**src/rtl/agu_multi.sv**
```systemverilog
// Multi-channel address generator: each channel walks base + k*stride and wraps to base
// after len steps (len 0 = free-running). All channels load and step independently.
module agu_multi #(
    parameter int NCH = 4,
    parameter int AW  = 16,
    parameter int SW  = 8
) (
    input  logic              sys_clk,
    input  logic              clear_agu,
    input  logic [NCH-1:0]    ld_init,
    input  logic [NCH-1:0]    step,
    input  logic [NCH*AW-1:0] cfg_base,
    input  logic [NCH*SW-1:0] cfg_stride,
    input  logic [NCH*AW-1:0] cfg_len,
    input  logic [NCH-1:0]    cfg_word_mode,
    output logic [NCH*AW-1:0] addr_o,
    output logic [NCH-1:0]    last_o,
    output logic [NCH-1:0]    wrap_o
);

    // Strobes are plain per-cycle enables with no handshake: every ld_init/step
    // pulse sampled high at a rising edge is acted on; there is never a stall.
    for (genvar c = 0; c < NCH; c++) begin : g_ch
        logic [AW-1:0] base_q;
        logic [AW-1:0] stride_q;
        logic [AW-1:0] len_q;
        logic [AW-1:0] idx_q;
        logic [AW-1:0] addr_q;
        logic          wrap_q;

        logic [AW-1:0] raw_base;
        logic [AW-1:0] raw_stride;
        logic [AW-1:0] eff_base;
        logic [AW-1:0] eff_stride;
        logic          at_end;

        assign raw_base   = cfg_base[c*AW +: AW];
        assign raw_stride = AW'(cfg_stride[c*SW +: SW]);
        // Word mode drops the top two bits rather than widening the address.
        assign eff_base   = cfg_word_mode[c] ? {raw_base[AW-3:0], 2'b00} : raw_base;
        assign eff_stride = cfg_word_mode[c] ? {raw_stride[AW-3:0], 2'b00} : raw_stride;

        assign at_end = (len_q != '0) && (idx_q == len_q - AW'(1));

        always_ff @(posedge sys_clk) begin
            if (clear_agu) begin
                base_q   <= '0;
                stride_q <= '0;
                len_q    <= '0;
                idx_q    <= '0;
                addr_q   <= '0;
                wrap_q   <= 1'b0;
            end else if (ld_init[c]) begin
                base_q   <= eff_base;
                stride_q <= eff_stride;
                len_q    <= cfg_len[c*AW +: AW];
                idx_q    <= '0;
                addr_q   <= eff_base;
                wrap_q   <= 1'b0;
            end else if (step[c]) begin
                if (at_end) begin
                    addr_q <= base_q;
                    idx_q  <= '0;
                    wrap_q <= 1'b1;
                end else begin
                    addr_q <= addr_q + stride_q;
                    idx_q  <= idx_q + AW'(1);
                    wrap_q <= 1'b0;
                end
            end else begin
                wrap_q <= 1'b0;
            end
        end

        assign addr_o[c*AW +: AW] = addr_q;
        assign last_o[c]          = at_end;
        assign wrap_o[c]          = wrap_q;
    end

endmodule

```
**config.mk**
```make
export PLATFORM = ihp-sg13g2
export DESIGN_NAME = agu_multi
export DESIGN_NICKNAME = d
export VERILOG_FILES = /design/src/rtl/agu_multi.sv
export SDC_FILE = /design/constraint.sdc
export NUM_CORES = 1
export LEC_CHECK = 0
export BUFFER_PORTS_ARGS = -buffer_cell sg13g2_buf_2
export CAP_MARGIN = 5
export CORE_MARGIN = 20
export CORE_UTILIZATION = 25
export DETAILED_ROUTE_END_ITERATION = 10
export MAX_ROUTING_LAYER = Metal4
export PLACE_DENSITY = 0.44
export SKIP_CTS_REPAIR_TIMING = 1
export SLEW_MARGIN = 0
export SYNTH_ARGS = -nofsm -noshare
export SYNTH_HDL_FRONTEND = slang
export SYNTH_SLANG_ARGS = --single-unit
```
**constraint.sdc**
```tcl
create_clock -name sys_clk -period 2.24 [get_ports sys_clk]
set_input_delay 0.336 -clock sys_clk [delete_from_list [all_inputs] [get_ports sys_clk]]
set_output_delay 0.336 -clock sys_clk [all_outputs]
set_load 0.01 [all_outputs]
```
**ihp-sg13g2_excerpts/config.mk**
```make
# Excerpt of ihp-sg13g2/config.mk
# The design's config.mk overrides what is set with ?=.
export DONT_USE_CELLS += \
sg13g2_lgcp_1 \
sg13g2_sighold \
sg13g2_slgcp_1 \
sg13g2_dfrbp_2
export IO_PLACER_V ?= Metal2
export IO_PLACER_H ?= Metal3
export CORE_MARGIN ?= 17.5
export PLACE_DENSITY ?= 0.65
export MIN_ROUTING_LAYER    ?= Metal2
export MAX_ROUTING_LAYER    ?= Metal5
```
**ihp-sg13g2_excerpts/tech.lef**
```lef
# Excerpt of ihp-sg13g2/lef/sg13g2_tech.lef
LAYER Metal2
  TYPE ROUTING ;
  DIRECTION VERTICAL ;
  PITCH 0.48 ;
  WIDTH 0.20 ;
END Metal2
LAYER Metal3
  TYPE ROUTING ;
  DIRECTION HORIZONTAL ;
  PITCH 0.42 ;
  WIDTH 0.20 ;
END Metal3
LAYER Metal4
  TYPE ROUTING ;
  DIRECTION VERTICAL ;
  PITCH 0.48 ;
  WIDTH 0.20 ;
END Metal4
LAYER Metal5
  TYPE ROUTING ;
  DIRECTION HORIZONTAL ;
  PITCH 0.42 ;
  WIDTH 0.20 ;
END Metal5
# Excerpt of ihp-sg13g2/lef/sg13g2_stdcell.lef
SITE CoreSite
  CLASS CORE ;
  SIZE 0.48 BY 3.78 ;
END CoreSite
```
**ihp-sg13g2_excerpts/setRC.tcl**
```tcl
# Excerpt of ihp-sg13g2/setRC.tcl
# kohm/um and pF/um, for estimates until the routed wires are extracted.
set_layer_rc -layer Metal2 -resistance 2.53519E-03 -capacitance 1.69121E-04
set_layer_rc -layer Metal3 -resistance 1.54329E-03 -capacitance 1.82832E-04
set_layer_rc -layer Metal4 -resistance 6.31424E-04 -capacitance 1.66454E-04
set_layer_rc -layer Metal5 -resistance 6.84051E-04 -capacitance 8.57431E-05
set_wire_rc -signal -resistance 2.07259E-03 -capacitance 1.73072E-04
set_wire_rc -clock -resistance 2.48603E-03 -capacitance 1.44812E-04
```
**ihp-sg13g2_excerpts/cells.lib**
```liberty
/* Excerpt of the cell library that the flow read, with its values unchanged. Cells: for some kinds
   of gate, the type with the most total area after synthesis of run 1. Some cells of the worst
   setup path after synthesis of run 1 are included. Delay tables are given for some arcs of that
   path. Of an arc's conditions, only those that set its delay on the path are kept. The other
   tables are samples, cut to their first index points. Other cells, attributes and tables are
   omitted. */
/* ihp-sg13g2/lib/sg13g2_stdcell_typ_1p20V_25C.lib */
library (sg13g2_stdcell_typ_1p20V_25C) {
  delay_model : table_lookup;
  capacitive_load_unit (1,pf);
  leakage_power_unit : "1pW";
  time_unit : "1ns";
  voltage_unit : "1V";
  input_threshold_pct_fall : 50;
  input_threshold_pct_rise : 50;
  nom_temperature : 25;
  nom_voltage : 1.2;
  output_threshold_pct_fall : 50;
  output_threshold_pct_rise : 50;
  slew_lower_threshold_pct_fall : 20;
  slew_lower_threshold_pct_rise : 20;
  slew_upper_threshold_pct_fall : 80;
  slew_upper_threshold_pct_rise : 80;
  operating_conditions (sg13g2_stdcell_typ_1p20V_25C) {
    process : 1;
    temperature : 25;
    voltage : 1.2;
  }
  power_lut_template (POWER_7x7ds1) {
    variable_1 : input_transition_time;
    variable_2 : total_output_net_capacitance;
  }
  lu_table_template (TIMING_DELAY_7x7ds1) {
    variable_1 : input_net_transition;
    variable_2 : total_output_net_capacitance;
  }
  power_lut_template (passive_POWER_7x1ds1) {
    variable_1 : input_transition_time;
  }
  cell (sg13g2_a21oi_1) {
    area : 9.072;
    cell_leakage_power : 114.477;
    pin (Y) {
      direction : "output";
      function : "!((A1*A2)+B1)";
      internal_power () {
        related_pin : "B1";
        rise_power (POWER_7x7ds1) {
          index_1 ("0.0186, 0.0966, 0.174");
          index_2 ("0.001, 0.0234, 0.039");
          values ( \
            "0.00220478, 0.00264468, 0.0026041", \
            "0.00214634, 0.00240001, 0.00244723", \
            "0.00229774, 0.00232475, 0.00238325" \
          );
        }
      }
    }
    pin (A1) {
      direction : "input";
      capacitance : 0.00301392;
      rise_capacitance : 0.00298592;
      fall_capacitance : 0.00304192;
    }
    pin (A2) {
      direction : "input";
      capacitance : 0.00304949;
      rise_capacitance : 0.00309582;
      fall_capacitance : 0.00300316;
    }
    pin (B1) {
      direction : "input";
      capacitance : 0.00287829;
      rise_capacitance : 0.0029488;
      fall_capacitance : 0.00280779;
    }
  }
  cell (sg13g2_a221oi_1) {
    area : 14.5152;
    pin (Y) {
      direction : "output";
      function : "!((A1*A2)+(B1*B2)+C1)";
      timing () {
        related_pin : "C1";
        timing_sense : negative_unate;
        timing_type : combinational;
        when : "(!A1 * !A2 * B1 * !B2)";
        cell_rise (TIMING_DELAY_7x7ds1) {
          index_1 ("0.0186, 0.0966, 0.174, 0.3294, 0.6408, 1.263, 2.5074");
          index_2 ("0.001, 0.0234, 0.039, 0.0648, 0.108, 0.18, 0.3");
          values ( \
            "0.0608354, 0.227885, 0.341697, 0.529318, 0.843513, 1.36626, 2.23792", \
            "0.0892334, 0.26018, 0.37449, 0.563122, 0.87719, 1.40026, 2.27207", \
            "0.109292, 0.292247, 0.406441, 0.594483, 0.909389, 1.43285, 2.30499", \
            "0.137198, 0.353747, 0.473468, 0.66322, 0.977477, 1.50082, 2.3732", \
            "0.175883, 0.451569, 0.591102, 0.796462, 1.11776, 1.64131, 2.51338", \
            "0.228116, 0.588272, 0.763505, 1.01112, 1.37087, 1.91693, 2.78838", \
            "0.29925, 0.771963, 1.00366, 1.3207, 1.76815, 2.39893, 3.33436" \
          );
        }
      }
    }
    pin (A1) {
      direction : "input";
      capacitance : 0.00296655;
      rise_capacitance : 0.00294125;
      fall_capacitance : 0.00299185;
    }
    pin (A2) {
      direction : "input";
      capacitance : 0.00300247;
      rise_capacitance : 0.00305076;
      fall_capacitance : 0.00295419;
    }
    pin (B1) {
      direction : "input";
      capacitance : 0.00292453;
      rise_capacitance : 0.00291621;
      fall_capacitance : 0.00293285;
    }
    pin (B2) {
      direction : "input";
      capacitance : 0.00302059;
      rise_capacitance : 0.00308525;
      fall_capacitance : 0.00295594;
    }
    pin (C1) {
      direction : "input";
      capacitance : 0.0028559;
      rise_capacitance : 0.00293337;
      fall_capacitance : 0.00277843;
    }
  }
  cell (sg13g2_buf_2) {
    area : 9.072;
    pin (X) {
      direction : "output";
      function : "A";
      timing () {
        related_pin : "A";
        timing_sense : positive_unate;
        timing_type : combinational;
        cell_rise (TIMING_DELAY_7x7ds1) {
          index_1 ("0.0186, 0.0966, 0.174, 0.3294, 0.6408, 1.263, 2.5074");
          index_2 ("0.001, 0.0468, 0.078, 0.1296, 0.216, 0.36, 0.6");
          values ( \
            "0.0560683, 0.126202, 0.169967, 0.241918, 0.362315, 0.562233, 0.895548", \
            "0.0935084, 0.164723, 0.20844, 0.280341, 0.400506, 0.601202, 0.934418", \
            "0.117733, 0.190429, 0.234213, 0.306203, 0.42641, 0.626761, 0.960431", \
            "0.152792, 0.229717, 0.272788, 0.344359, 0.46425, 0.664215, 0.997503", \
            "0.200937, 0.287749, 0.330368, 0.401223, 0.520785, 0.719891, 1.05289", \
            "0.26609, 0.368462, 0.411913, 0.48229, 0.601108, 0.800279, 1.13212", \
            "0.354724, 0.48041, 0.528316, 0.600564, 0.719995, 0.917843, 1.24889" \
          );
        }
      }
    }
    pin (A) {
      direction : "input";
      capacitance : 0.00261926;
      rise_capacitance : 0.002663;
      fall_capacitance : 0.00257552;
    }
  }
  cell (sg13g2_dfrbpq_1) {
    area : 48.9888;
    cell_leakage_power : 510.516;
    pin (Q) {
      direction : "output";
      function : "IQ";
    }
    pin (CLK) {
      direction : "input";
      capacitance : 0.00276968;
      rise_capacitance : 0.00296935;
      fall_capacitance : 0.00253673;
      internal_power () {
        rise_power (passive_POWER_7x1ds1) {
          index_1 ("0.0186, 0.0966");
          values ( \
            "0.0110468, 0.0106605" \
          );
        }
      }
    }
    pin (D) {
      direction : "input";
      capacitance : 0.00141962;
      rise_capacitance : 0.00140953;
      fall_capacitance : 0.00142972;
    }
    pin (RESET_B) {
      direction : "input";
      capacitance : 0.00508666;
      rise_capacitance : 0.00509659;
      fall_capacitance : 0.00507838;
    }
    ff (IQ,IQN) {
      clear : "RESET_B'";
      clocked_on : "CLK";
      next_state : "D";
    }
  }
  cell (sg13g2_nor2_1) {
    area : 7.2576;
    cell_leakage_power : 82.9235;
    pin (Y) {
      direction : "output";
      function : "!(A+B)";
    }
    pin (A) {
      direction : "input";
      capacitance : 0.00304068;
      rise_capacitance : 0.00301218;
      fall_capacitance : 0.00306918;
    }
    pin (B) {
      direction : "input";
      capacitance : 0.00291906;
      rise_capacitance : 0.00299277;
      fall_capacitance : 0.00284534;
    }
  }
}
```
After elaboration in Yosys (flattened, before gate mapping)
Cells that the tools add are included.
Operators by class
  add/sub/neg operators: 12
  equal/unequal tests: 4
  mux-type cells: 28
  bitwise operators: 4
  reductions and logical operators: 20
Operators with widths (number)
  $mux W16: 20
  $add A16 B1 Y16 const B: 4
  $add A16 B16 Y16: 4
  $eq A16 B16 Y1: 4
  $reduce_bool A16 Y1: 4
  $sub A16 B1 Y16 const B: 4
  $mux W10: 4
  $reduce_or A3 Y1: 4
  $reduce_bool A2 Y1: 4
  $reduce_or A2 Y1: 4
  $logic_and A1 B1 Y1: 4
  $mux W1: 4
  $not A1 Y1: 4
Word-level totals
  register bits: 324
  input bits: 174
  output and inout bits: 72

Depth between registers and ports, before layout
Gate-level depths: netlist of run 1.
  depth in word-level cells: 6
  depth in mapped cells: 15

Least setup slack after synthesis of run 1
OpenSTA, ideal clock, no wires.
  path kind: reg-to-reg
  from: reg g_ch[0].len_q[0]
  to: reg g_ch[0].addr_q[0]
  setup time: 126 ps
  data arrival time: 1852 ps
  path slack: 262 ps
  stages on the path, launching flop included: 16
  period minus slack after synthesis: 1978 ps
  path through: dfrbpq_1 > buf_8 > nor4_2 > and4_1 > buf_8 > and3_2 > buf_8 > mux2_1 > a221oi_1 > buf_2 > and3_2 > buf_8 > buf_16 > mux2_1 > a21o_1 > a21oi_1
Between the ends
  longest elaborated chain between the ends: 6
  elaborated cells on any way between the ends: 7
  classes of those cells: 1 x add/sub; 1 x eq/ne; 3 x mux; 2 x reduce/logical
Ends and longest elaborated chain
  start: declaration: line 26  | logic [AW-1:0] len_q;
  start signal: assignment: line 56  | len_q <= cfg_len[c*AW +: AW];
  $sub A16 B1 Y16: line 43  | assign at_end = (len_q != '0) && (idx_q == len_q - AW'(1));
  $eq A16 B16 Y1: line 43
  $logic_and A1 B1 Y1 (*): line 43
  $mux W16 (*): line 61  | if (at_end) begin
  $mux W16 (*): line 60  | end else if (step[c]) begin
  $mux W16 (*): line 53  | end else if (ld_init[c]) begin
  end signal: assignment: line 58  | addr_q <= eff_base;
  end signal: assignment: line 62  | addr_q <= base_q;
  end signal: assignment: line 66  | addr_q <= addr_q + stride_q;
  end: declaration: line 28  | logic [AW-1:0] addr_q;
Mark *: on every way between the ends. The rest lies on a longest branch, timed or not. The select of a mux whose other input is x is not followed.
A chain may end at the register's enable or synchronous reset.

Final worst setup path of run 1
  from: reg g_ch[1].len_q[1]
  to: reg g_ch[1].addr_q[15]
Between the ends
  longest elaborated chain between the ends: 6
  elaborated cells on any way between the ends: 7
  classes of those cells: 1 x add/sub; 1 x eq/ne; 3 x mux; 2 x reduce/logical
Ends and longest elaborated chain (line)
  start: declaration: 26
  start signal: assignment: 56
  $sub A16 B1 Y16: 43
  $eq A16 B16 Y1: 43
  $logic_and A1 B1 Y1 (*): 43
  $mux W16 (*): 61
  $mux W16 (*): 60
  $mux W16 (*): 53
  end signal: assignment: 58
  end signal: assignment: 62
  end signal: assignment: 66
  end: declaration: 28
Marks and branches as above.

Use of the excerpt's cells after synthesis of run 1
Cells by type
  dfrbpq_1: number 300, area of all instances 14696.6 um^2
  a21oi_1: number 236, area of all instances 2141.0 um^2
  nor2_1: number 260, area of all instances 1887.0 um^2
  a221oi_1: number 49, area of all instances 711.2 um^2
  buf_2: number 52, area of all instances 471.7 um^2
  other types (32): number 1630, area of all instances 16414.5 um^2
  total: number 2527, area of all instances 36322.1 um^2

Slew, load and delay along the worst setup path after synthesis of run 1
OpenSTA, ideal clock, no wires.
Launch
  path kind: reg-to-reg
  launch clock arrival: 0.0000 ns
Arc by arc
  dfrbpq_1: pins CLK -> Q, edge in and out rise -> fall, slew at the input 0.0000 ns, fanout 1, output load 0.0084 pF, arc delay 0.1635 ns, arrival at the output 0.1635 ns
  buf_8: pins A -> X, edge in and out fall -> fall, slew at the input 0.0358 ns, fanout 7, output load 0.0224 pF, arc delay 0.0788 ns, arrival at the output 0.2423 ns
  nor4_2: pins A -> Y, edge in and out fall -> rise, slew at the input 0.0246 ns, fanout 4, output load 0.0108 pF, arc delay 0.1718 ns, arrival at the output 0.4141 ns
  and4_1: pins A -> X, edge in and out rise -> rise, slew at the input 0.1524 ns, fanout 1, output load 0.0087 pF, arc delay 0.1906 ns, arrival at the output 0.6047 ns
  buf_8: pins A -> X, edge in and out rise -> rise, slew at the input 0.0627 ns, fanout 4, output load 0.0158 pF, arc delay 0.0831 ns, arrival at the output 0.6877 ns
  and3_2: pins B -> X, edge in and out rise -> rise, slew at the input 0.0235 ns, fanout 1, output load 0.0087 pF, arc delay 0.1381 ns, arrival at the output 0.8258 ns
  buf_8: pins A -> X, edge in and out rise -> rise, slew at the input 0.0454 ns, fanout 3, output load 0.0107 pF, arc delay 0.0727 ns, arrival at the output 0.8985 ns
  mux2_1: pins S -> X, edge in and out rise -> fall, slew at the input 0.0203 ns, fanout 2, output load 0.0058 pF, arc delay 0.1535 ns, arrival at the output 1.0520 ns
  a221oi_1: pins C1 -> Y, edge in and out fall -> rise, slew at the input 0.0434 ns, fanout 1, output load 0.0027 pF, arc delay 0.0824 ns, arrival at the output 1.1344 ns
  buf_2: pins A -> X, edge in and out rise -> rise, slew at the input 0.1044 ns, fanout 4, output load 0.0119 pF, arc delay 0.1129 ns, arrival at the output 1.2473 ns
  and3_2: pins C -> X, edge in and out rise -> rise, slew at the input 0.0393 ns, fanout 1, output load 0.0087 pF, arc delay 0.1480 ns, arrival at the output 1.3952 ns
  buf_8: pins A -> X, edge in and out rise -> rise, slew at the input 0.0482 ns, fanout 2, output load 0.0260 pF, arc delay 0.0801 ns, arrival at the output 1.4753 ns
  buf_16: pins A -> X, edge in and out rise -> rise, slew at the input 0.0278 ns, fanout 10, output load 0.0322 pF, arc delay 0.0666 ns, arrival at the output 1.5419 ns
  mux2_1: pins S -> X, edge in and out rise -> fall, slew at the input 0.0224 ns, fanout 1, output load 0.0027 pF, arc delay 0.1453 ns, arrival at the output 1.6872 ns
  a21o_1: pins A1 -> X, edge in and out fall -> fall, slew at the input 0.0351 ns, fanout 1, output load 0.0030 pF, arc delay 0.1040 ns, arrival at the output 1.7913 ns
  a21oi_1: pins A2 -> Y, edge in and out fall -> rise, slew at the input 0.0286 ns, fanout 1, output load 0.0014 pF, arc delay 0.0610 ns, arrival at the output 1.8522 ns
At the end point
  data arrival time: 1.8522 ns
  data required time: 2.1138 ns
  path slack: 0.2616 ns

==> results.json, run 1 <==
{
  "ios": 246,
  "slew_headroom_pct": 86.92,
  "h-tree-depth": 3,
  "finClkSkew_ns": 0.007363,
  "path_class": "flop to flop",
  "grt_max_degree": 9,
  "p_clk_share_pct": 34.9,
  "grt_pass1_vias": 18402,
  "min_delay_path_depth": 3,
  "ff2ff_path_depth": 14,
  "metal4_length_um": 763,
  "yosysSeqAreaShare_pct": 40.46,
  "num_vias": 17277,
  "diodes": 0,
  "yosys_register_bits": 300,
  "final_net_count": 3192,
  "critical_path_required_ns": 2.38,
  "dieArea_um2": 177400,
  "post-route-period-util_pct": 94.69,
  "postLayoutCellArea_um2": 41870,
  "syn_inst": 2527,
  "ir_drop_mv": 5.355,
  "power.total_mw": 14.18,
  "grtUsageTotal_pct": 8.206,
  "grt_pass1_wl_um": 125400,
  "drt_wl_total_um": 83040,
  "worstHoldPathType": "input port to flop",
  "p_switching_mw": 2.790,
  "report.final.slew_viol_count": 0,
  "leakage_nw": 6526,
  "layoutNonFillerInstCount": 3019,
  "core_area_um2": 143900,
  "layout_commonest_cell": "tiehi",
  "seqCellArea_um2": 14720,
  "drive_gt1_share_pct": 12.09,
  "rsz0062_at_grt": "true",
  "via_per_inst": 5.723,
  "end_kind": "flop",
  "portBuffers": 245,
  "ant_nets": 0,
  "p_comb_share_pct": 10.3,
  "nWellTaps": 0,
  "cts_buffers": 47,
  "clock_sinks": 300,
  "internal-power_mw": 11.38,
  "hpwl_um": 66160,
  "syn_area_um2": 36320,
  "yosysUniqueCellTypes": 37,
  "power_density_nw_per_um2": 338.5,
  "dieHeight_um": 421.2,
  "status": "finished clean",
  "finalSetupViolations": 0,
  "dr.pass1.iters": 5,
  "layout_common_cells": "300 x tiehi, 289 x dfrbpq_1, 263 x buf_2, 259 x nor2_1, 257 x nand2_1",
  "multiInputGateArea_um2": 18040,
  "cp.arrival_ns": 2.26,
  "finalSetupTns_ns": 0,
  "hold_ws_ns": 0.2301,
  "hold_viol": 0,
  "drc": 0,
  "routed.top_layer": "Metal4",
  "worst_pin_slew_ns": 0.3279,
  "sequentialPowerShare_pct": 54.7,
  "avgSynthCellArea_um2": 14.37,
  "wl_metal3_um": 40000,
  "drt_iter0_markers": 621,
  "cts_root_buffer": "buf_16",
  "rows": 100,
  "setup_slack_ns": 0.1189,
  "yosysWarnings": 1,
  "crit_fanout": 4,
  "wl_per_cell_um": 27.51,
  "initial_core_util_pct": 25.25,
  "fillers": 9841,
  "die_w_um": 421.2,
  "start_kind": "flop",
  "drv_cap": 0,
  "place_ws_ns": 0.07462,
  "grt_antenna_before_repair": 0,
  "dpl_cell_area_um2": 39280,
  "cts_tree": "done",
  "clkTransAtPathRegs_ns": 0.03,
  "power_switching_share_pct": 19.68,
  "drv_fanout": 0,
  "fmax_mhz": 471.5,
  "gp_congestion": 0.6547,
  "placed_cells": 2935,
  "wl_metal2_um": 42280,
  "clk_latency_ns": 0.28,
  "period_minus_slack_ns": 2.121,
  "syn2layout_area_growth_pct": 15.28,
  "overflow": 0,
  "clockBufferDepth": 3,
  "post-route-util_pct": 29.10
}
[path summary, 6_finish.rpt]
| kind | startpoint | end | slack (ns) |
|---|---|---|---|
| min | cfg_len[52] | g_ch[3].len_q[4] | 0.23 |
| max | g_ch[1].len_q[1] | g_ch[1].addr_q[15] | 0.12 |
| min reg2reg | g_ch[2].base_q[3] | g_ch[2].base_q[3] | 0.29 |
| max reg2reg | g_ch[1].len_q[1] | g_ch[1].addr_q[15] | 0.12 |
[synthesized netlist by cell type]
cell type / number / area share [%]
nand2_1: 257 / 5.1
or4_1: 15 / 0.60
nor4_2: 10 / 0.60
a21o_1: 30 / 1.0
nand2_2: 2 / 0.060
a221oi_1: 49 / 2.0
buf_4: 24 / 0.96
nor4_1: 24 / 0.72
a21oi_1: 236 / 5.9
nand2b_1: 39 / 0.97
xor2_1: 52 / 2.1
nor3_2: 4 / 0.18
buf_2: 52 / 1.3
or2_1: 29 / 0.72
tiehi: 1 / 0.020
nor2b_1: 31 / 0.77
buf_16: 2 / 0.25
dfrbpq_1: 300 / 40
nand3_1: 78 / 1.9
nor2_2: 4 / 0.12
inv_1: 131 / 2.0
and3_1: 16 / 0.56
and4_1: 22 / 0.88
nand3b_1: 23 / 0.80
buf_8: 14 / 0.91
or3_1: 18 / 0.63
nand4_1: 34 / 1.0
xnor2_1: 84 / 3.4
and3_2: 2 / 0.070
nor3_1: 76 / 1.9
nor2_1: 260 / 5.2
mux2_1: 103 / 5.1
o21ai_1: 165 / 4.1
a21oi_2: 2 / 0.080
and2_1: 50 / 1.2
a22oi_1: 57 / 1.7
buf_1: 231 / 4.6
[per-layer routing]
metal / track usage [%] / up-vias
Metal1: - / 9397
Metal2: 13.44 / 7748
Metal3: 10.59 / 132
Metal4: 0 / 0
Metal5: - / -
[power by group through the flow]
stage	combinational [mW]	sequential (mW)	clock, mW
final	1.47	7.76	4.95
after global placement	1.46	7.82	0
after CTS	1.46	7.76	5.08
after global routing	1.66	7.79	5.31
after detailed placement	1.45	7.82	0
after floorplan	1.09	7.71	0
[flip-flops by register name, indices dropped and copies added (netlist names)]
signal	flops
g_ch.addr_q	64
g_ch.base_q	64
g_ch.stride_q	40
g_ch.len_q	64
g_ch.idx_q	64
g_ch.wrap_q	4
[logic make-up after synthesis]
kind of cell / synth area share [%]
muxes: 5.145
xor gates and xnor gates: 5.435
buffers and inverters: 9.996
AOI/OAI and AO/OA: 14.81
other: 0.01998
and+or+nand+nor: 24.14
DFF: 40.46
[layout make-up]
type	count	area share, %
clock inverters	1	0.02600
repair buffers	466	9.541
multi-input cells	1772	43.08
flip-flops and latches	300	35.14
clock buffers	49	5.308
tie cells	300	5.200
inverters	131	1.703
[critical path, stage by stage, from the launching register on]
cell      delay [ns]
dfrbpq_2        0.18
or4_1           0.25
buf_2           0.11
nor3_1          0.10
o21ai_1         0.08
a221oi_1        0.23
nand3b_1        0.20
buf_1           0.11
buf_1           0.07
buf_1           0.07
buf_1           0.07
nor4_1          0.12
o21ai_1         0.14
nor2b_1         0.10
a221oi_1        0.15
Power figures use the tool's default switching activity.
==> run 2: changes to the inputs <==
--- a/config.mk
+++ b/config.mk
@@ -5,13 +5,14 @@
 export SDC_FILE = /design/constraint.sdc
 export NUM_CORES = 1
 export LEC_CHECK = 0
+export ABC_AREA = 1
 export BUFFER_PORTS_ARGS = -buffer_cell sg13g2_buf_2
 export CAP_MARGIN = 5
 export CORE_MARGIN = 20
-export CORE_UTILIZATION = 25
+export CORE_UTILIZATION = 30
 export DETAILED_ROUTE_END_ITERATION = 10
 export MAX_ROUTING_LAYER = Metal4
-export PLACE_DENSITY = 0.44
+export PLACE_DENSITY = 0.51
 export SKIP_CTS_REPAIR_TIMING = 1
 export SLEW_MARGIN = 0
 export SYNTH_ARGS = -nofsm -noshare
==> run 2 against run 1 <==
Hold slack lost 0.0035 ns. Clock skew shrank 0.0025 ns. Largest power group unchanged. Flip-flop and latch count is the same. Highest routed layer unchanged. Critical endpoint is now last_o[0]. Synthesized area shrank 11%. Via count shrank 6.5%. The run now ends with setup timing unresolved.
==> results.json, run 2 <==
{
  "worst_pin_slew_ns": 0.4012,
  "diodes": 0,
  "crit_fanout": 5,
  "critical_path_required_ns": 1.90,
  "synthTopCellsByArea": "dfrbpq_1 46%, nand2_1 7.4%, a21oi_1 7.1%",
  "initial_core_util_pct": 30.30,
  "drt_iter0_markers": 681,
  "rsz0062_at_grt": "true",
  "layout_common_cells": "307 x nand2_1, 300 x tiehi, 294 x dfrbpq_1, 262 x buf_2, 231 x a21oi_1",
  "core_area_um2": 106400,
  "path_delay_family": "simple AND/OR/NAND/NOR gates",
  "postLayoutCellArea_um2": 40860,
  "hpwl_um": 59880,
  "grtUsageTotal_pct": 9.696,
  "violations": "setup timing",
  "yosysWarnings": 1,
  "clk_latency_ns": 0.28,
  "yosysMostFrequentCell": "nand2_1",
  "drive_gt1_share_pct": 16.90,
  "hold_viol": 0,
  "slew_headroom_pct": 84.00,
  "drv_fanout": 0,
  "clock_sinks": 300,
  "h-tree-depth": 3,
  "dieHeight_um": 367.8,
  "finalSetupViolations": 39,
  "num_vias": 16159,
  "ir_drop_mv": 12.02,
  "end_kind": "primary output",
  "yosysTopAreaCell": "dfrbpq_1",
  "grt_antenna_before_repair": 0,
  "period_minus_slack_ns": 2.464,
  "via_per_inst": 5.406,
  "slowest_delay_ns": 0.19,
  "clockBufferDepth": 3,
  "die_w_um": 367.8,
  "dieArea_um2": 135300,
  "drc": 0,
  "ios": 246,
  "report.final.slew_viol_count": 0,
  "fmax_mhz": 405.8,
  "avgSynthCellArea_um2": 14.15,
  "cts_buffers": 47,
  "syn_inst": 2278,
  "dpl_cell_area_um2": 36760,
  "synth_top_area_share_pct": 45.59,
  "cts_tree": "done",
  "post-route-period-util_pct": 110.0,
  "rows": 86,
  "syn2layout_area_growth_pct": 26.75,
  "grt_pass1_vias": 16780,
  "path_class": "flop to primary output",
  "fillers": 6861,
  "crit_slowest_cell": "dfrbpq_2",
  "status": "complete, but fails checks",
  "overflow": 0,
  "gp_congestion": 0.6845,
  "drt_wl_total_um": 74940,
  "syn_area_um2": 32240,
  "clkTransAtPathRegs_ns": 0.03,
  "grt_max_degree": 9,
  "portBuffers": 245,
  "dr.pass1.iters": 4,
  "cpMostUsedCell": "nor2_2",
  "grt_pass1_wl_um": 114000,
  "ant_nets": 0,
  "synth_top_flop_cell": "dfrbpq_1",
  "cts_root_buffer": "buf_16",
  "power_density_nw_per_um2": 343.8,
  "yosysSeqAreaShare_pct": 45.59,
  "yosys_register_bits": 300,
  "drv_cap": 0,
  "wl_per_cell_um": 25.07,
  "leakage_nw": 4293,
  "path_buf_inv": 5,
  "setup_slack_ns": -0.2244,
  "synthTopCellsByCount": "327 x nand2_1, 300 x dfrbpq_1, 252 x a21oi_1",
  "worstHoldPathType": "input port to flop",
  "nWellTaps": 0,
  "layout_commonest_cell": "nand2_1",
  "final_net_count": 3162,
  "cp.arrival_ns": 2.13,
  "yosysUniqueCellTypes": 34,
  "finalSetupTns_ns": -2.798,
  "path_cells": "nor2_2, nand3_1, nor2_2, nand2_2, nor2_2, nand4_1, nor2_2, nand3_1, buf_2, xnor2_1, nor2_2, inv_1, nand2_1, nor2_1, nand3_1, buf_8, inv_8, buf_8",
  "finClkSkew_ns": 0.004854,
  "start_kind": "flop"
}
## run 2: cell count changes after synthesis, moves of 27 or more
cell | before | now
a21o_1 | 30 | 3
a221oi_1 | 49 | 12
buf_1 | 231 | 131
buf_2 | 52 | 6
inv_1 | 131 | 195
mux2_1 | 103 | 0
nand2_1 | 257 | 327
nand2b_1 | 39 | 66
nor2_1 | 260 | 200
o21ai_1 | 165 | 200
xnor2_1 | 84 | 111
## run 2: metal layers
| metal | GRT usage, % | wire (um) | up-vias |
|---|---|---|---|
| Metal1 | - | - | 8817 |
| Metal3 | 11.55 | 32850 | 183 |
| Metal5 | - | 0 | - |
| Metal2 | 16.96 | 41090 | 7159 |
| Metal4 | 0.09297 | 1002 | 0 |
## run 2: final timing paths
path,startpoint,to,slack [ns],depth (start not counted)
max,g_ch[0].len_q[1],last_o[0],-0.22,18
min,cfg_len[60],g_ch[3].len_q[12],0.23,3
max reg2reg,g_ch[0].len_q[1],g_ch[0].addr_q[0],-0.13,24
min reg2reg,g_ch[0].base_q[1],g_ch[0].base_q[1],0.30,2
## run 2: per-stage QoR
stage	power, mW	setup slack (ns)	hold WS, ns	util (%)	instances
global placement	9.115	0.05186	0.2840	34.54	2857
global route	14.57	-0.4890	0.1732	38.40	2989
floorplan	8.633	0.06504	0.2710	-	2577
finish	14.05	-0.2244	0.2265	38.40	2989
CTS	14.10	-0.3157	0.1601	36.64	2907
detailed placement	9.131	-0.003511	0.2912	34.54	2857
## run 2: layout make-up
class	count	area, um2	share of cell area [%]
Timing Repair Buffer	520	5200	12.73
Multi-Input combinational cell	1617	15370	37.60
Clock buffer	49	2223	5.439
Clock inverter	1	10.89	0.02664
Sequential cell	300	14710	35.99
Inverter	202	1179	2.886
Tie cell	300	2177	5.328
## run 2: power by group
group	internal (mW)	switching (mW)	total, mW
clock	3.19	1.71	4.90
combinational	0.596	0.811	1.41
sequential	7.59	0.147	7.74
## run 2: cells by family after synthesis
kind of cell,synth area share (%)
buffers and inverters,7.964
xor gates and xnor gates,6.844
AOI/OAI and AO/OA,16.05
DFF,45.59
other,0.02251
and+or+nand+nor,23.53
## run 2: tightest hold or removal path: cells and delay by family
| kind | cells | cell delay (ns) |
|---|---|---|
| buffers and inverters | 2 | 0.09 |
| AO/OA/AOI/OAI | 1 | 0.05 |
==> run 3: changes to the inputs <==
--- a/config.mk
+++ b/config.mk
@@ -13,6 +13,7 @@
 export DETAILED_ROUTE_END_ITERATION = 10
 export MAX_ROUTING_LAYER = Metal4
 export PLACE_DENSITY = 0.51
+export REMOVE_ABC_BUFFERS = 1
 export SKIP_CTS_REPAIR_TIMING = 1
 export SLEW_MARGIN = 0
 export SYNTH_ARGS = -nofsm -noshare
==> run 3 against run 2 <==
The flow still finishes with violations (setup timing). Total power is 0.32% higher. Flip-flop and latch count stayed put. Via count is 1.5% higher. Global-route usage is 0.098 points higher. Clock power hardly changed. Routed wire length is 1.1% higher. Clock skew hardly changed. Sequential power hardly changed. Maximum frequency is 0.70% higher. Utilization is 0.16 points higher. Final cell count is 0.10% lower.
==> results.json, run 3 (synthesized netlist as in run 2, its figures left out) <==
{
  "status": "complete, but fails checks",
  "violations": "setup timing",
  "sequentialPowerShare_pct": 54.9,
  "syn2layout_area_growth_pct": 27.27,
  "p_clk_share_pct": 34.9,
  "power_switching_share_pct": 19.20,
  "post-route-period-util_pct": 109.3,
  "reg2reg_from": "g_ch[0].len_q[1]",
  "wl_metal3_um": 33180,
  "grtUsagemetal3_pct": 11.68,
  "cts_tree": "done",
  "nWellTaps": 0,
  "period_minus_slack_ns": 2.447,
  "start_kind": "flop",
  "drt_iter0_markers": 694,
  "core_area_um2": 106400,
  "hp-start": "cfg_len[22]",
  "finClkSkew_ns": 0.005334,
  "crit_path_start": "g_ch[1].len_q[1]",
  "wl_per_cell_um": 25.37,
  "grt_pass1_wl_um": 114600,
  "power.total_mw": 14.09,
  "overflow": 0,
  "dr.pass1.iters": 4,
  "num_vias": 16397,
  "layout_commonest_cell": "nand2_1",
  "busiest_layer": "Metal2",
  "diodes": 0,
  "portBuffers": 245,
  "grtUsageTotal_pct": 9.794,
  "clock_sinks": 300,
  "ff2ff_path_depth": 24,
  "clockBufferDepth": 3,
  "rrSetupSlack_ns": -0.17,
  "p_switching_mw": 2.706,
  "dpl_cell_area_um2": 36810,
  "drive_gt1_share_pct": 17.98,
  "h-tree-depth": 3,
  "ios": 246,
  "hpwl_um": 60640,
  "die_w_um": 367.8,
  "via_per_inst": 5.491,
  "slew_headroom_pct": 85.85,
  "grt_pass1_vias": 16733,
  "fillers": 6833,
  "hold_viol": 0,
  "ant_nets": 0,
  "metal4_length_um": 1916,
  "clkTransAtPathRegs_ns": 0.02,
  "power_density_nw_per_um2": 343.4,
  "min_delay_path_depth": 3,
  "end_kind": "primary output",
  "rsz0062_at_grt": "true",
  "layout_common_cells": "302 x nand2_1, 300 x tiehi, 292 x dfrbpq_1, 268 x buf_2, 229 x a21oi_1",
  "report.final.slew_viol_count": 0,
  "finalSetupViolations": 21,
  "globalRoutemetal2Util_pct": 17.11,
  "dieArea_um2": 135300,
  "metal4_usage_pct": 0.1085,
  "critical_path_required_ns": 1.90,
  "drc": 0,
  "worstHoldPathType": "input port to flop",
  "rows": 86,
  "leakage_nw": 4293,
  "cp.arrival_ns": 2.11,
  "crit_fanout": 4,
  "p_comb_share_pct": 10.1,
  "setup_slack_ns": -0.2072,
  "fmax_mhz": 408.6,
  "cts_root_buffer": "buf_16",
  "initial_core_util_pct": 30.30,
  "wl_metal2_um": 40660,
  "drt_wl_total_um": 75760,
  "ir_drop_mv": 16.74,
  "dieHeight_um": 367.8,
  "hold_ws_ns": 0.2278,
  "internal-power_mw": 11.38,
  "seqCellArea_um2": 14710,
  "grt_max_degree": 9,
  "drv_fanout": 0,
  "cts_buffers": 47,
  "clk_latency_ns": 0.28,
  "worst_pin_slew_ns": 0.3547,
  "drv_cap": 0,
  "grt_antenna_before_repair": 1,
  "gp_congestion": 0.6968,
  "path_class": "flop to primary output",
  "final_net_count": 3159,
  "postLayoutCellArea_um2": 41030,
  "multiInputGateArea_um2": 15470
}
## run 3: path summary, 6_finish.rpt
kind / endpoint
worst max-delay path: last_o[1]
worst min-delay path: g_ch[1].len_q[6]
worst min register to register: g_ch[3].base_q[13]
worst max register to register: g_ch[0].addr_q[10]
## run 3: layout make-up
| cell class | instances | share of cell area, % |
|---|---|---|
| clock buffer | 49 | 5.417 |
| clock inverter | 1 | 0.02653 |
| inverter | 202 | 2.834 |
| multi-input combinational | 1617 | 37.70 |
| sequential | 300 | 35.85 |
| tie | 300 | 5.306 |
| timing repair buffer | 517 | 12.87 |
## run 3: stage by stage
stage | setup slack (ns) | setup TNS [ns] | utilization [%] | instances
floorplan | -0.3583 | -10.49 | - | 2419
global placement | 0.03951 | 0 | 34.59 | 2861
detailed placement | -0.01452 | -0.03023 | 34.59 | 2861
CTS | -0.3739 | -1.365 | 36.69 | 2911
global route | -0.4675 | -22.04 | 38.56 | 2986
finish | -0.2072 | -2.387 | 38.56 | 2986
## run 3: routing by layer
metal	vias to the layer above	part of all wire [%]
Metal5	-	0
Metal4	0	2.5
Metal3	299	44
Metal2	7272	54
Metal1	8826	-
## run 3: worst max-delay path, stage by stage, from the launching register on
cell and delay [ns]:
dfrbpq_2 0.19, nor2_2 0.10, nand4_1 0.20, nor3_2 0.14
nand3_1 0.14, nor2_2 0.10, nand3_1 0.11, buf_4 0.11
nor2_2 0.08, xnor2_1 0.11, or2_1 0.10, nand3_1 0.09
nand2b_1 0.11, nor2_2 0.09, buf_8 0.10, buf_8 0.07
## run 3: power groups by stage
stage          Combinational [mW]  Clock (mW)  Sequential, mW
3_5_place_dp                 1.35           0            7.80
3_3_place_gp                 1.34           0            7.79
2_1_floorplan               0.814           0            7.76
6_report                     1.43        4.92            7.74
4_1_cts                      1.35        5.01            7.74
5_1_grt                      1.61        5.22            7.76
